**src/rtl/river_crossing_engine.sv**
```systemverilog
// Interactive Missionaries-and-Cannibals engine: legality checks, bank tracking, win/loss detection.
// Optional undo history is enabled by defining RIVER_UNDO_EN.
module river_crossing_engine #(
   parameter int N          = 3,
   parameter int CAP        = 2,
   parameter int CNT_W      = 3,
   parameter int STEP_W     = 6,
   parameter int HIST_DEPTH = 16
) (
   input  logic              clk,
   input  logic              reset,
   input  logic              start,
   input  logic              move_valid,
   input  logic [CNT_W-1:0]  move_m,
   input  logic [CNT_W-1:0]  move_c,
   output logic              move_ready,
   input  logic              undo,
   output logic              move_ack,
   output logic              move_err,
   output logic [1:0]        err_code,
   output logic [CNT_W-1:0]  missionaries_left,
   output logic [CNT_W-1:0]  cannibals_left,
   output logic [CNT_W-1:0]  missionaries_right,
   output logic [CNT_W-1:0]  cannibals_right,
   output logic              boat_side,
   output logic [STEP_W-1:0] step_count,
   output logic [1:0]        phase,
   output logic              solved,
   output logic              lost
);

   typedef enum logic [1:0] {IDLE = 2'd0, PLAY = 2'd1, WON = 2'd2, LOST = 2'd3} phase_t;

   phase_t             phase_reg, phase_next;
   logic [CNT_W-1:0]   ml_reg, cl_reg, mr_reg, cr_reg;
   logic [CNT_W-1:0]   ml_next, cl_next, mr_next, cr_next;
   logic               boat_reg, boat_next;
   logic [STEP_W-1:0]  step_reg, step_next;
   logic               ack_reg, ack_next, err_reg, err_next;
   logic [1:0]         code_reg, code_next;

   logic               undo_in, undo_go, hist_empty;
   logic               push_en, pop_en, clr_en, xfer;
   logic [CNT_W-1:0]   top_m, top_c, amt_m, amt_c, src_m, src_c;
   logic [CNT_W:0]     sum;

   assign move_ready = (phase_reg == PLAY) && !undo_in && !start;
   assign undo_go    = undo_in && !start && ((phase_reg == PLAY) || (phase_reg == LOST));

   always_comb begin
      ml_next    = ml_reg;
      cl_next    = cl_reg;
      mr_next    = mr_reg;
      cr_next    = cr_reg;
      boat_next  = boat_reg;
      step_next  = step_reg;
      phase_next = phase_reg;
      ack_next   = 1'b0;
      err_next   = 1'b0;
      code_next  = code_reg;
      push_en    = 1'b0;
      pop_en     = 1'b0;
      clr_en     = 1'b0;
      xfer       = 1'b0;
      amt_m      = move_m;
      amt_c      = move_c;
      src_m      = boat_reg ? mr_reg : ml_reg;
      src_c      = boat_reg ? cr_reg : cl_reg;
      sum        = {1'b0, move_m} + {1'b0, move_c};

      if (start) begin
         ml_next    = CNT_W'(N);
         cl_next    = CNT_W'(N);
         mr_next    = '0;
         cr_next    = '0;
         boat_next  = 1'b0;
         step_next  = '0;
         phase_next = PLAY;
         clr_en     = 1'b1;
      end else if (undo_go) begin
         if (hist_empty) begin
            err_next  = 1'b1;
            code_next = 2'b11;
         end else begin
            amt_m      = top_m;
            amt_c      = top_c;
            xfer       = 1'b1;
            pop_en     = 1'b1;
            ack_next   = 1'b1;
            code_next  = 2'b00;
            phase_next = PLAY;
            step_next  = (step_reg == '0) ? '0 : step_reg - STEP_W'(1);
         end
      end else if (move_valid && move_ready) begin
         if ((sum == '0) || (sum > (CNT_W+1)'(CAP))) begin
            err_next  = 1'b1;
            code_next = 2'b01;
         end else if ((src_m < move_m) || (src_c < move_c)) begin
            err_next  = 1'b1;
            code_next = 2'b10;
         end else begin
            xfer      = 1'b1;
            push_en   = 1'b1;
            ack_next  = 1'b1;
            code_next = 2'b00;
            step_next = (&step_reg) ? step_reg : step_reg + STEP_W'(1);
         end
      end

      // Boat always carries people away from its current bank; undo replays the last load backwards.
      if (xfer) begin
         if (boat_reg) begin
            mr_next = mr_reg - amt_m;
            cr_next = cr_reg - amt_c;
            ml_next = ml_reg + amt_m;
            cl_next = cl_reg + amt_c;
         end else begin
            ml_next = ml_reg - amt_m;
            cl_next = cl_reg - amt_c;
            mr_next = mr_reg + amt_m;
            cr_next = cr_reg + amt_c;
         end
         boat_next = !boat_reg;
      end

      if (push_en) begin
         if (((ml_next != '0) && (cl_next > ml_next)) || ((mr_next != '0) && (cr_next > mr_next)))
            phase_next = LOST;
         else if ((mr_next == CNT_W'(N)) && (cr_next == CNT_W'(N)))
            phase_next = WON;
      end
   end

   always_ff @(posedge clk or posedge reset) begin
      if (reset) begin
         ml_reg    <= CNT_W'(N);
         cl_reg    <= CNT_W'(N);
         mr_reg    <= '0;
         cr_reg    <= '0;
         boat_reg  <= 1'b0;
         step_reg  <= '0;
         phase_reg <= IDLE;
         ack_reg   <= 1'b0;
         err_reg   <= 1'b0;
         code_reg  <= 2'b00;
      end else begin
         ml_reg    <= ml_next;
         cl_reg    <= cl_next;
         mr_reg    <= mr_next;
         cr_reg    <= cr_next;
         boat_reg  <= boat_next;
         step_reg  <= step_next;
         phase_reg <= phase_next;
         ack_reg   <= ack_next;
         err_reg   <= err_next;
         code_reg  <= code_next;
      end
   end

`ifdef RIVER_UNDO_EN
   localparam int PW = (HIST_DEPTH > 1) ? $clog2(HIST_DEPTH) : 1;
   localparam int DW = $clog2(HIST_DEPTH + 1);

   // Ring buffer used as a LIFO so an overflow silently overwrites the oldest entry.
   logic [2*CNT_W-1:0] hist_mem [HIST_DEPTH];
   logic [PW-1:0]      ptr_reg, ptr_inc, ptr_dec;
   logic [DW-1:0]      depth_reg;

   assign undo_in        = undo;
   assign ptr_inc        = (ptr_reg == PW'(HIST_DEPTH - 1)) ? '0 : ptr_reg + PW'(1);
   assign ptr_dec        = (ptr_reg == '0) ? PW'(HIST_DEPTH - 1) : ptr_reg - PW'(1);
   assign hist_empty     = (depth_reg == '0);
   assign {top_m, top_c} = hist_mem[ptr_dec];

   always_ff @(posedge clk or posedge reset) begin
      if (reset) begin
         ptr_reg   <= '0;
         depth_reg <= '0;
      end else if (clr_en) begin
         ptr_reg   <= '0;
         depth_reg <= '0;
      end else if (push_en) begin
         ptr_reg <= ptr_inc;
         if (depth_reg != DW'(HIST_DEPTH))
            depth_reg <= depth_reg + DW'(1);
      end else if (pop_en) begin
         ptr_reg   <= ptr_dec;
         depth_reg <= depth_reg - DW'(1);
      end
   end

   always_ff @(posedge clk) begin
      if (push_en)
         hist_mem[ptr_reg] <= {move_m, move_c};
   end
`else
   logic unused_undo;
   assign undo_in     = 1'b0;
   assign hist_empty  = 1'b1;
   assign top_m       = '0;
   assign top_c       = '0;
   assign unused_undo = undo | pop_en | clr_en | (HIST_DEPTH == 0);
`endif

   assign move_ack           = ack_reg;
   assign move_err           = err_reg;
   assign err_code           = code_reg;
   assign missionaries_left  = ml_reg;
   assign cannibals_left     = cl_reg;
   assign missionaries_right = mr_reg;
   assign cannibals_right    = cr_reg;
   assign boat_side          = boat_reg;
   assign step_count         = step_reg;
   assign phase              = phase_reg;
   assign solved             = (phase_reg == WON);
   assign lost               = (phase_reg == LOST);

endmodule

```
**config.mk**
```make
export PLATFORM = asap7
export DESIGN_NAME = river_crossing_engine
export DESIGN_NICKNAME = d
export VERILOG_FILES = /design/src/rtl/river_crossing_engine.sv
export SDC_FILE = /design/constraint.sdc
export NUM_CORES = 1
export LEC_CHECK = 0
export BUFFER_PORTS_ARGS = -buffer_cell BUFx3_ASAP7_75t_R
export CAP_MARGIN = 20
export CORE_ASPECT_RATIO = 1.25
export CORE_MARGIN = 3
export CORE_UTILIZATION = 50
export CORNER = TC
export CTS_BUF_LIST = BUFx4_ASAP7_75t_R
export CTS_CLUSTER_DIAMETER = 40
export CTS_CLUSTER_SIZE = 10
export DETAILED_ROUTE_END_ITERATION = 10
export GPL_TIMING_DRIVEN = 0
export PLACE_DENSITY = 0.78
export SYNTH_ARGS = -nofsm -noshare
export SYNTH_HDL_FRONTEND = slang
export SYNTH_SLANG_ARGS = --single-unit
```
**constraint.sdc**
```tcl
# times in ps, capacitances in fF
create_clock -name clk -period 1120 [get_ports clk]
set_input_delay 56 -clock clk [delete_from_list [all_inputs] [get_ports clk]]
set_output_delay 56 -clock clk [all_outputs]
set_load 2 [all_outputs]
```
### Word level (Yosys, flattened, before mapping)

Index checks and enable logic that the tools add are counted.

| operators by class | value |
|---|---|
| multipliers | 0 |
| multiplexer cells | 35 |
| shifts and indexed selects | 0 |
| reduce and logical (&&, ||, !) cells | 18 |
| eq/ne operators | 8 |
| order comparisons | 5 |
| divide/modulo/power cells | 0 |
| $add $sub $neg | 10 |
| bitwise logic cells | 1 |

Operators with widths:

| cell | count |
|---|---|
| two-way mux 3 bit | 14 |
| two-way mux 6 bit | 5 |
| adder 3 bit | 4 |
| two-way mux 2 bit | 6 |
| subtractor 3 bit | 4 |
| two-way mux 1 bit | 10 |
| adder 6 x 1 -> 6 bit, second input constant | 1 |
| == test 3 x 2 -> 1 bit, second input constant | 2 |
| > comparator 3 bit | 2 |
| < comparator 3 bit | 2 |
| != test 2 bit, second input constant | 3 |
| AND reduction 6 bit | 1 |
| nonzero test 3 bit | 2 |
| logical AND 1 bit | 5 |
| adder 3 x 3 -> 4 bit | 1 |
| == test 2 bit, second input constant | 2 |
| > comparator 4 x 2 -> 1 bit, second input constant | 1 |
| logical NOT 4 bit | 1 |
| AND reduction 4 bit | 1 |
| nonzero test 2 bit | 2 |
| logical OR 1 bit | 3 |
| == test 2 x 1 -> 1 bit, second input constant | 1 |
| logical NOT 1 bit | 2 |
| AND reduction 2 bit | 1 |
| NOT 1 bit | 1 |

| word-level totals | value |
|---|---|
| bits of input ports | 11 |
| flip-flop bits (word level) | 25 |
| memory bits (writable) | 0 |
| word-level logic and storage cells | 87 |
| output and inout bits | 28 |
| memory bits (read-only) | 0 |
| bits in latches | 0 |
| memories kept | 0 |

### Depth between registers and ports, before layout

Gate-level depths: netlist of the first run.

| logic depth | value |
|---|---|
| depth in word-level cells | 13 |
| gate-level depth with buffers | 13 |
| mapped depth without buffers | 13 |

### Least setup slack after synthesis of the first run

Ideal clock, no wire load.

| timing path | value |
|---|---|
| kind | register to register |
| start point | register boat_reg, in the netlist boat_side |
| end point | register phase_reg[1], in the netlist phase[1] |
| path buffers | 2 |
| cell stages (with the launch flop) | 14 |
| arrival time | 418.0 ps |
| slack | 683.4 ps |
| data required time | 1,101.4 ps |
| clock period less this slack | 436.6 ps |
| setup time | 18.6 ps |
| cells stage by stage | DFFASRHQNx1 -> BUFx6f -> AND2x4 -> AO21x1 -> AO22x2 -> AO21x2 -> OR3x2 -> BUFx6f -> AO32x1 -> INVx2 -> AND5x2 -> OA31x2 -> OA31x2 -> OR2x2 |

| on the way | value |
|---|---|
| word-level cells in the longest chain between the ends | 13 |
| elaborated cells on any way between the ends | 30 |
| those cells by class | order compare: 4; eq/ne: 2; mux: 17; reduce/logical: 7 |

Ends and longest elaborated chain:

| element | RTL line | text |
|---|---|---|
| start: declaration | 37 | `logic boat_reg, boat_next;` |
| start signal: assignment | 151 | `boat_reg <= boat_next;` |
| two-way mux 3 bit, on equally long branches | 67, 68 |  |
| < comparator 3 bit | 98 | `end else if ((src_m < move_m) \|\| (src_c < move_c)) begin` |
| logical OR 1 bit | 98 |  |
| two-way mux 1 bit | 98 |  |
| two-way mux 1 bit | 95 | `if ((sum == '0) \|\| (sum > (CNT_W+1)'(CAP))) begin` |
| two-way mux 1 bit | 94 | `end else if (move_valid && move_ready) begin` |
| two-way mux 1 bit | 71 | `if (start) begin` |
| two-way mux 3 bit * | 111 | `if (xfer) begin` |
| named net cl_next[1] | 36 | `logic [CNT_W-1:0] ml_next, cl_next, mr_next, cr_next;` |
| > comparator 3 bit * | 127 | `if (((ml_next != '0) && (cl_next > ml_next)) \|\| ((mr_next != '0) && (cr_next > mr_next)))` |
| logical AND 1 bit * | 127 |  |
| logical OR 1 bit * | 127 |  |
| two-way mux 2 bit * | 127 |  |
| two-way mux 2 bit * | 126 | `if (push_en) begin` |
| named net phase_next[1] | 34 | `phase_t phase_reg, phase_next;` |
| end signal: assignment | 153 | `phase_reg <= phase_next;` |
| end: declaration | 34 |  |

The timed path passes the listed nets; every way through them passes the cells marked *.
A chain may end at the register's enable or synchronous reset.

### Worst setup path after layout of the first run

| timing path | value |
|---|---|
| start point | register boat_reg, in the netlist boat_side |
| end point | register phase_reg[1], in the netlist phase[1] |

| on the way | value |
|---|---|
| word-level cells in the longest chain between the ends | 13 |
| elaborated cells on any way between the ends | 30 |
| those cells by class | order compare: 4; eq/ne: 2; mux: 17; reduce/logical: 7 |

Ends and longest elaborated chain:

| element | RTL line | text |
|---|---|---|
| two-way mux 3 bit, on equally long branches | 67, 68 |  |
| < comparator 3 bit | 98 |  |
| logical OR 1 bit * | 98 |  |
| two-way mux 1 bit * (4 in a row) | -- |  |
| named net ack_next | 39 | `logic ack_reg, ack_next, err_reg, err_next;` |
| two-way mux 3 bit | 111 |  |
| > comparator 3 bit, or another cell as far along | 127 |  |
| logical AND 1 bit, on equally long branches | 127, 129 |  |
| logical OR 1 bit or two-way mux 2 bit (tied branches) | 127, 129 |  |
| two-way mux 2 bit | 127 |  |
| two-way mux 2 bit * | 126 |  |
| named net phase_next[1] | 34 |  |

Marks and branches as above.

==> run summary, run 1 <==
# IOs: 39
Synth cell count leaders: INVx1 (40), DFFASRHQNx1 (25), AND2x2 (21)
TNS Setup: 0 ps
CP Launch Type: flop
Outcome: finished clean
Fin nets: 305
TritonCTS Sinks: 25
Peak Freq: 2140 MHz
I/O Buffers: 33
Most common cell in the netlist: INVx1
Top cell type's share of synthesized area: 0.315
Worst Path Arrival: 505 ps
Vias in the first global route: 2116
Initial DRT Pass Iterations: 4
Die area: 190 µm²
CTS resizes: 0
YS warnings: 1
Mapped Cells: 228
Grt ovf: 0
Syn Area/Cell: 0.132 µm²
H-Tree Level Count: 1
Post-synthesis cell type count: 43
WS Path Type: flop to flop
Post-DRT Antenna Nets: 0
Layout area overhead: 20.4%
CP Data Required Time: 1158 ps
Skew-Pair Late Insertion Delay: 55 ps
M3 wire length: 359 µm
Synth async-reset ratio: 1.00
FP Rows: 31
Iteration-0 DRC count of the detailed router: 29
RSZ-0062 raised after global routing: no
Top FF cell, synth: DFFASRHQNx1
Final Hold Vio Count: 0
Hold Slack: 19.2 ps
Synthesized area: 30.1 µm²
Share of layout cells above drive strength 1: 0.419
Worst path max stage delay: 76 ps
Routability congestion estimate: 0.533
Worst path cell trace: BUFx6f -> AND2x4 -> AO21x1 -> AO22x2 -> AO21x2 -> OR3x2 -> INVx3 -> BUFx3 -> OR3x1 -> AND5x2 -> OA31x2 -> OA31x2 -> OR2x2
Top area cells in the synthesized netlist: DFFASRHQNx1 (31%), XNOR2x2 (6.4%), AND2x2 (6.1%), INVx1 (5.8%), NOR2x1 (3.2%)
Hold crit path type: primary input to flop
Max-cap violation count: 0
Initial core utilization: 0.520
CTS tree: done
Top cell by count, worst path: OA31x2
Hold-fix buffers, CTS: 0
Core Region: 57.9 µm²
Largest register FFs: 6
Clk_skew: 4.03 ps
Worst slew pin tran: 227 ps
Lkg Pwr: 32.0 nW
Largest net degree at the start of global routing: 26
DRC: 0
Routed wire length: 697 µm
Fillers: 353
Via count: 2256
Root Buffer: BUFx4
Power Dens Cells: 1250 mW/mm²
M4 wire len: 66 µm
CP Max Fanout: 10
Period utilization: 0.416
CTS clk-pin slew, worst paths: 28 ps
Vias/cell: 6.43
Slew Viols, Final: 0
Crit path time final: 466 ps
Clock buffer depth: 2
Critical Path End Type: flop
Part of the Yosys area used for sequential elements: 0.315
M2 Routed Length: 238 µm
Chip Height: 14.7 µm
Tot GR Track Use: 0.0442
Maximum vdd drop: 0.384 mV
Routed len/inst: 1.99 µm
Total CTS buffers: 3
First-pass GRT wire length: 1.08 mm
Setup Buffers After CTS: 0
Setup violations, final: 0
Normalized max-slew margin: 0.291
Post-synth top area cell: DFFASRHQNx1
Diodes inserted: 0
Hpwl dp: 579 µm
Die W: 12.9 µm
#FFs+latches synth: 25
CP max-delay cell: DFFASRHQNx1
-- cells by family after synthesis --
logic type / count (synthesis) / share of synthesized area
other cells: 1 / 0.00145
fa+ha+maj: 4 / 0.0271
xor+xnor: 15 / 0.0799
buf+inv: 56 / 0.106
compound gates: 55 / 0.238
simple gates: 72 / 0.233
flops: 25 / 0.315
-- metal layers --
metal / up-vias / global-route usage / part of all wire
M1: 860 / - / -
M2: 1229 / 0.0888 / 0.34
M3: 136 / 0.0970 / 0.52
M4: 31 / 0.0129 / 0.095
M5: 0 / 0.0136 / 0.047
M6: 0 / 0 / 0
M7: - / 0 / 0
-- final timing paths --
check                                 start              endpoint  slack, ps  depth (start not counted)
worst min register to register  err_code[1]           err_code[1]         58                          1
max in group asynchronous             reset  missionaries_left[1]        977                          2
worst min-delay path                  start         step_count[5]         19                          2
worst max register to register    boat_side              phase[1]        654                         13
min in group asynchronous             reset           err_code[0]         51                          2
worst max-delay path              boat_side              phase[1]        654                         13
-- power breakdown --
group	internal, mW	switching (mW)
registers	0.0169	0.000279
logic	0.00628	0.00730
clock network	0.00647	0.00800
total	0.0297	0.0156
-- cells in the final DEF (no fill, tap or decap), drive strengths merged, types with 4 or more instances in the layout --
master,count
AND2,23
AND5,4
AO21,10
AO32,6
BUF,49
DFFASRHQN,25
FA,4
INV,44
NAND2,5
NOR2,11
OA21,7
OA31,4
OAI21,7
OR2,7
OR3,7
OR4,5
OR5,4
TIEHI,25
XNOR2,12
-- cell type report --
class | instances | area, µm² | share of cell area
plain buffers | 12 | 1.18 | 0.0326
clock buffers | 4 | 0.408 | 0.0113
inverters | 44 | 2.00 | 0.0551
multi-input cells | 146 | 17.4 | 0.480
flip-flops and latches | 25 | 9.48 | 0.261
well taps | 62 | 1.81 | 0.0499
tie cells | 25 | 1.09 | 0.0302
repair buffers | 33 | 2.89 | 0.0796
-- metrics by stage --
step / power (mW) / util / std cells / setup WS [ps] / instance area, µm²
global placement: 0.0312 / 0.620 / 347 / 668 / 35.9
detailed placement: 0.0314 / 0.620 / 347 / 665 / 35.9
global route: 0.0470 / 0.627 / 351 / 645 / 36.3
floorplan: 0.0289 / - / 252 / 683 / 31.2
finish: 0.0453 / 0.627 / 351 / 654 / 36.3
CTS: 0.0456 / 0.627 / 351 / 658 / 36.3
-- worst max-delay path, delay by kind of cell (launching register included) --
| family | cells | cell delay, ps |
|---|---|---|
| simple gates | 5 | 145 |
| compound gates | 5 | 143 |
| buf+inv | 3 | 79 |
| flops | 1 | 76 |
Note: power is estimated with default switching activity, not from simulation.
==> run 2, diff against run 1 <==
--- a/config.mk
+++ b/config.mk
@@ -16,7 +16,7 @@
 export CTS_CLUSTER_SIZE = 10
 export DETAILED_ROUTE_END_ITERATION = 10
 export GPL_TIMING_DRIVEN = 0
-export PLACE_DENSITY = 0.78
+export PLACE_DENSITY = 0.81
 export SYNTH_ARGS = -nofsm -noshare
 export SYNTH_HDL_FRONTEND = slang
 export SYNTH_SLANG_ARGS = --single-unit
==> constraint.sdc (replaced) <==
# times in ps, capacitances in fF
create_clock -name clk -period 390 [get_ports clk]
set_input_delay 19.5 -clock clk [delete_from_list [all_inputs] [get_ports clk]]
set_output_delay 19.5 -clock clk [all_outputs]
set_load 2 [all_outputs]
==> run 2 against run 1 <==
Effect of this change:
- sequential power increased to 2.9 times the previous value
- the run now ends with negative setup slack unresolved
- count of clock-buffer cells in the layout is 1 lower
- register-to-register slack lost 710 ps
- critical endpoint unchanged
- design area grew 4.9%
- cell count is 4.6% higher
- utilization is 3.0 points higher
- critical path depth unchanged
- global-route usage increased by 0.13 points
- die area unchanged
==> run summary, run 2 (synthesis gave the netlist of run 1 again) <==
Outcome: finished, violations left
Failing checks: negative setup slack
Final Hold Vio Count: 0 (unchanged)
WS Path Type: flop to flop
Largest register FFs: 6 (unchanged)
H-Tree Level Count: 1 (unchanged)
Share of layout cells above drive strength 1: 0.456 (+0.0371)
Hold Path End: move_err
CP max-delay cell: DFFASRHQNx1
CP Data Required Time: 431 ps (-727 ps)
Hold crit path type: primary input to flop
GR peak layer: M3
Power Total: 0.134 mW (+200%)
R2r startpoint: boat_side
Worst path max stage delay: 78 ps (+2 ps)
Clk_skew: 3.64 ps (-0.393 ps)
Fillers: 316 (-10%)
Die W: 12.9 µm (unchanged)
Root Buffer: BUFx4
FP Rows: 31 (unchanged)
Critical Path End Type: flop
Die area: 190 µm² (unchanged)
CP Launch Type: flop
CTS tree: done
Grt ovf: 0 (unchanged)
TritonCTS Sinks: 25 (unchanged)
CTS clk-pin slew, worst paths: 31 ps (+2 ps)
Hpwl dp: 573 µm (-0.92%)
WHS Path Cells: 4 (+2)
Initial core utilization: 0.520 (unchanged)
Clock buffer depth: 2 (unchanged)
# IOs: 39 (unchanged)
Worst R2R Path Depth: 13 (unchanged)
DRC: 0 (unchanged)
Peak Freq: 2240 MHz (+4.6%)
Routed wire length: 714 µm (+2.4%)
Tot GR Track Use: 0.0455 (+0.00130)
Worst path cell trace: BUFx6f -> AND2x4 -> XNOR2x2 -> FAx1 -> XOR2x2 -> XNOR2x2 -> OA21x2 -> OR4x1 -> OAI21x1 -> AO32x1 -> AO22x2 -> OA31x2 -> OR2x2
Flop-to-flop setup slack: -56 ps (-709 ps)
RSZ-0062 raised after global routing: yes
Largest net degree at the start of global routing: 26 (unchanged)
Dpl cell area: 35.9 µm² (+0.16%)
Cell area after layout: 38.0 µm² (+4.9%)
Maximum vdd drop: 1.37 mV (+260%)
Via count: 2304 (+2.1%)
Top cell by count, worst path: XNOR2x2
Layout area overhead: 26.3%
I/O Buffers: 33 (unchanged)
Total CTS buffers: 3 (unchanged)
CP Max Fanout: 5 (-5)
Slew Viols, Final: 0 (unchanged)
Chip Height: 14.7 µm (unchanged)
M2 Track Usage GR: 0.0894 (+0.000637)
Skew-Pair Late Insertion Delay: 56 ps (about the same)
Initial DRT Pass Iterations: 3 (-1)
Vias/cell: 6.28 (-2.3%)
Worst slew pin tran: 225 ps (-2.14 ps)
Commonest non-fill, non-tap cell in the layout: BUFx3
Max-cap violation count: 0 (unchanged)
Routability congestion estimate: 0.533 (about the same)
M4 global-route usage: 0.0106 (-0.00232)
Worst Path Arrival: 487 ps (-18 ps)
Lkg Pwr: 36.0 nW (+12%)
Period utilization: 1.14 (+0.727)
First-pass GRT wire length: 1.11 mm (+3.1%)
Normalized max-slew margin: 0.297 (+0.00668)
Worst setup margin: -55.8 ps (-709 ps)
RR Endpoint: phase[1]
Global routing usage on M3: 0.106 (+0.00860)
Vias in the first global route: 2219 (+4.9%)
Crit path time final: 446 ps (-20.7 ps)
Worst hold start: move_m[2]
Diodes inserted: 0 (unchanged)
Post-DRT Antenna Nets: 0 (unchanged)
Setup violations, final: 7 (+7)
Fin nets: 321 (+5.2%)
Most frequent cells in the layout: BUFx3 (49), INVx1 (40), DFFASRHQNx1 (25), TIEHIx1 (25), AND2x2 (20)
Power Dens Cells: 3520 mW/mm² (+180%)
Routed len/inst: 1.95 µm (-2.0%)
Iteration-0 DRC count of the detailed router: 50 (+72%)
Core Region: 57.9 µm² (unchanged)
## run 2: cell count changes in the layout (fill, tap and decap cells not counted)
cell	before	now
INVx6	0	1
AND2x2	21	20
BUFx2	3	5
AND2x4	2	3
BUFx4	4	3
AO221x2	0	1
BUFx3	38	49
AO22x1	1	0
BUFx6f	2	4
AO22x2	2	3
BUFx12f	0	1
AO221x1	2	1
## run 2: how the worst max path moves through the flow
stage,from,to,cells past startpoint
after floorplan,boat_side,phase[1],13
after global placement,boat_side,phase[1],12
after detailed placement,boat_side,phase[1],12
after CTS,boat_side,phase[1],13
after global routing,boat_side,phase[1],13
final,boat_side,phase[1],13
## run 2: final cells by class
type / instances / area, µm² / share of cell area
Multi-Input combinational cell: 146 / 17.5 / 0.460
Sequential cell: 25 / 9.48 / 0.249
Timing Repair Buffer: 50 / 4.58 / 0.120
Inverter: 44 / 2.00 / 0.0525
Tap cell: 62 / 1.81 / 0.0475
Buffer: 11 / 1.15 / 0.0303
Tie cell: 25 / 1.09 / 0.0288
Clock buffer: 3 / 0.306 / 0.00805
Clock inverter: 1 / 0.117 / 0.00307
## run 2: metal layers
metal | part of all wire | wire (µm)
M4 | 0.099 | 71
M3 | 0.54 | 388
M5 | 0.039 | 28
M2 | 0.32 | 226
M7 | 0 | 0
M6 | 0 | 0
## run 2: worst max-delay path, delay by kind of cell (launching register included)
family,cells,cell delay [ps]
fa+ha+maj,1,22
compound gates,5,110
simple gates,3,78
flops,1,78
buf+inv,1,29
xor+xnor,3,112
## run 2: repair_timing
action | 4_1_cts | 5_1_grt
cloned | 1 | 0
endpoints found under the setup margin | 6 | 7
hold buffers | 2 | 0
resized for setup | 5 | 0
endpoints found under the hold margin | 1 | 0
pin swaps | 19 | 3
setup buffers | 13 | 1
## run 2: per-stage QoR
stage / setup WS [ps] / TNS [ps] / hold slack, ps / util / instances
6_report: -55.8 / -186 / 8.91 / 0.657 / 367
5_1_grt: -61.9 / -232 / 10.1 / 0.657 / 367
3_3_place_gp: -59.4 / -173 / 47.2 / 0.621 / 347
2_1_floorplan: -42.6 / -99.0 / 41.9 / - / 252
4_1_cts: -55.7 / -164 / 9.00 / 0.656 / 366
3_5_place_dp: -60.9 / -181 / 47.6 / 0.621 / 347
## run 2: power by group
| group | internal [mW] | switching (mW) | leakage [nW] | total [mW] |
|---|---|---|---|---|
| Clock | 0.0160 | 0.0269 | 0.512 | 0.0429 |
| Sequential | 0.0485 | 0.000803 | 3.93 | 0.0493 |
| Combinational | 0.0200 | 0.0217 | 31.5 | 0.0417 |
==> run 3, diff against run 2 <==
--- a/config.mk
+++ b/config.mk
@@ -5,6 +5,7 @@
 export SDC_FILE = /design/constraint.sdc
 export NUM_CORES = 1
 export LEC_CHECK = 0
+export ABC_AREA = 1
 export BUFFER_PORTS_ARGS = -buffer_cell BUFx3_ASAP7_75t_R
 export CAP_MARGIN = 20
 export CORE_ASPECT_RATIO = 1.25
@@ -15,8 +16,7 @@
 export CTS_CLUSTER_DIAMETER = 40
 export CTS_CLUSTER_SIZE = 10
 export DETAILED_ROUTE_END_ITERATION = 10
-export GPL_TIMING_DRIVEN = 0
-export PLACE_DENSITY = 0.81
+export PLACE_DENSITY = 0.8
 export SYNTH_ARGS = -nofsm -noshare
 export SYNTH_HDL_FRONTEND = slang
 export SYNTH_SLANG_ARGS = --single-unit
==> run 3 against run 2 <==
Effect of this change:
- the run still ends with negative setup slack unresolved
- flip-flop and latch count unchanged
- fmax is 11% higher
- utilization shrank 2.6 points
- via count is 13% higher
- sequential power increased by 7.5%
- sequential share of layout area shrank 3.3 points
- die area is 11% higher
- highest routed layer unchanged
==> run summary, run 3 <==
Initial DRT Pass Iterations: 4 (+1)
I/O Buffers: 37 (+12%)
Worst R2R Path Depth: 16 (+3)
Die area: 211 µm² (+11%)
TritonCTS Sinks: 25 (unchanged)
RSZ-0062 raised after global routing: yes
# IOs: 39 (unchanged)
Worst slew pin tran: 120 ps (-105 ps)
Top FF cell, synth: DFFASRHQNx1
Routability congestion estimate: 0.555 (+4.1%)
Post-synth top area cell: DFFASRHQNx1
First-pass GRT wire length: 1.20 mm (+7.8%)
Max-cap violation count: 0 (unchanged)
Hold Slack: 1.05 ps (-7.86 ps)
Routed wire length: 749 µm (+4.9%)
Synth async-reset ratio: 1.00 (unchanged)
H-Tree Level Count: 1 (unchanged)
CP Depth: 16 (+3)
Most frequent cells in the layout: BUFx3 (61), NOR2x1 (49), INVx1 (48)
Top cell type's share of synthesized area: 0.262 (-0.0526)
DRC: 0 (unchanged)
Synthesized area: 36.1 µm² (+20%)
Total CTS buffers: 3 (unchanged)
Final Hold Vio Count: 0 (unchanged)
WS Path Type: flop to flop
Commonest non-fill, non-tap cell in the layout: BUFx3
Part of the Yosys area used for sequential elements: 0.262 (-0.0526)
CP max-delay cell: DFFASRHQNx1
CP Launch Type: flop
Outcome: finished, violations left
WP buf/inv: 4 (+3)
Peak Freq: 2500 MHz (+11%)
Mapped Cells: 298 (+31%)
Skew-Pair Late Insertion Delay: 56 ps (about the same)
R2r startpoint: boat_side
Critical Path End Type: flop
Normalized max-slew margin: 0.624 (+0.327)
Lkg Pwr: 39.3 nW (+9.3%)
Maximum vdd drop: 1.23 mV (-10%)
Vias/cell: 5.81 (-7.5%)
Grt ovf: 0 (unchanged)
Worst setup path startpoint: boat_side
CTS clk-pin slew, worst paths: 29 ps (-2 ps)
YS warnings: 1 (unchanged)
Worst path max stage delay: 69 ps (-8 ps)
Top area cells in the synthesized netlist: DFFASRHQNx1 (26%), NOR2x1 (12%), NAND2x1 (9.7%), OAI21x1 (8.4%), AOI21x1 (5.8%)
Power Dens Cells: 3350 mW/mm² (-4.9%)
CTS resizes: 0 (-5)
Initial core utilization: 0.521 (about the same)
Worst Path Arrival: 439 ps (-47 ps)
Worst path cell trace: BUFx6f -> BUFx3 -> BUFx6f -> AND2x2 -> OAI21x1 -> NAND2x1 -> AOI21x1 -> NAND3x2 -> BUFx6f -> NOR2x2 -> NOR2x2 -> NAND2x2 -> OAI21x1 -> AOI21x1 -> NOR2x1 -> OAI21x1
Tot GR Track Use: 0.0434 (-0.00206)
Chip Height: 15.5 µm (+5.7%)
Failing checks: negative setup slack
CP Max Fanout: 10 (+5)
Post-synthesis cell type count: 33 (-23%)
Clk_skew: 3.95 ps (+0.308 ps)
Delay-heaviest family, CP: simple AND/OR/NAND/NOR gates
Die W: 13.6 µm (+5.1%)
Clock buffer depth: 2 (unchanged)
Syn Area/Cell: 0.121 µm² (-8.2%)
Post-DRT Antenna Nets: 0 (unchanged)
Most common cell in the netlist: NOR2x1
Via count: 2595 (+13%)
#FFs+latches synth: 25 (unchanged)
Worst setup margin: -10.7 ps (+45.1 ps)
CP Data Required Time: 429 ps (-2 ps)
Slew Viols, Final: 0 (unchanged)
Iteration-0 DRC count of the detailed router: 38 (-24%)
Largest register FFs: 6 (unchanged)
Routed len/inst: 1.68 µm (-14%)
Flop-to-flop setup slack: -11 ps (+45 ps)
Crit path time final: 401 ps (-45.1 ps)
Period utilization: 1.03 (-0.116)
Pre-CTS WS: -9.38 ps (+51.5 ps)
Fin nets: 395 (+23%)
Synth cell count leaders: NOR2x1 (49), INVx1 (48), NAND2x1 (40)
Largest net degree at the start of global routing: 16 (-38%)
Vias in the first global route: 2587 (+17%)
Layout area overhead: 21.3%
Setup violations, final: 2 (-5)
Share of layout cells above drive strength 1: 0.309 (-0.147)
Root Buffer: BUFx4
Hpwl dp: 633 µm (+10%)
Hold crit path type: primary input to async pin
CTS tree: done
Core Region: 69.4 µm² (+20%)
FP Rows: 34 (+9.7%)
Diodes inserted: 0 (unchanged)
## run 3: cell types whose count changed after synthesis, moves of 6 or more
cell	change
AND2x2	-16
AO32x1	-6
AOI21x1	+15
INVx1	+8
NAND2x1	+35
NAND3x1	+6
NOR2x1	+38
NOR2x2	+7
OAI21x1	+19
OR2x2	-7
XNOR2x2	-9
XOR2x2	+6
## run 3: kinds of logic (layout without fill, tap and decap cells)
| logic type | after synthesis | in the layout | synth area share |
|---|---|---|---|
| buf+inv | 70 | 127 | 0.120 |
| other cells | 1 | 25 | 0.00121 |
| flops | 25 | 25 | 0.262 |
| compound gates | 61 | 61 | 0.193 |
| xor+xnor | 12 | 12 | 0.0532 |
| simple gates | 125 | 125 | 0.348 |
| fa+ha+maj | 4 | 4 | 0.0226 |
## run 3: where the power goes
group / internal, mW / switching, mW / total, mW
clock: 0.0153 / 0.0251 / 0.0404
combinational: 0.0219 / 0.0314 / 0.0534
sequential: 0.0515 / 0.00153 / 0.0530
total: 0.0887 / 0.0580 / 0.147
## run 3: final timing paths
path                                   endpoint
setup / recovery                       phase[1]
hold / removal               cannibals_right[2]
setup reg to reg                       phase[1]
hold reg to reg                     err_code[0]
max in group asynchronous  missionaries_left[2]
min in group clk                  step_count[4]
## run 3: metal layers
layer	global-route usage	vias to the layer above	routed length, µm
M5	0.0120	0	32
M1	-	1034	-
M4	0.0187	29	76
M3	0.0978	118	405
M2	0.0797	1414	235
M7	0	-	0
M6	0	0	0
## run 3: layout make-up
type | count | area (µm²)
tap | 68 | 1.98
clock buffer | 3 | 0.306
tie | 25 | 1.09
clock inverter | 1 | 0.0875
inverter | 57 | 2.68
timing repair buffer | 66 | 5.92
sequential | 25 | 9.48
multi-input combinational | 202 | 22.3
fill | 403 | 25.6
## run 3: per-stage QoR
| step | utilization | area, µm² | power [mW] | instances | setup TNS [ps] |
|---|---|---|---|---|---|
| floorplan | - | 37.2 | 0.0987 | 322 | -36.8 |
| finish | 0.632 | 43.8 | 0.147 | 447 | -20.4 |
| detailed placement | 0.617 | 42.9 | 0.108 | 436 | -17.3 |
| CTS | 0.629 | 43.7 | 0.147 | 445 | -15.3 |
| global route | 0.632 | 43.8 | 0.152 | 447 | -57.2 |
| global placement | 0.617 | 42.9 | 0.107 | 436 | -6.03 |
## run 3: repair_timing
action,in CTS,in global routing
setup buffers,3,2
hold buffers,2,0
hold endpoints to repair,10,0
pin swaps,2,1
setup endpoints to repair,2,2
gates cloned,0,0
## run 3: worst register-to-register path: stages, from the launching register on
cell and delay, ps:
DFFASRHQNx1 69, BUFx6f 26, BUFx3 19, BUFx6f 20, AND2x2 22, OAI21x1 14
NAND2x1 12, AOI21x1 26, NAND3x2 33, BUFx6f 33, NOR2x2 14, NOR2x2 17
NAND2x2 18, OAI21x1 13, AOI21x1 16, NOR2x1 17, OAI21x1 15
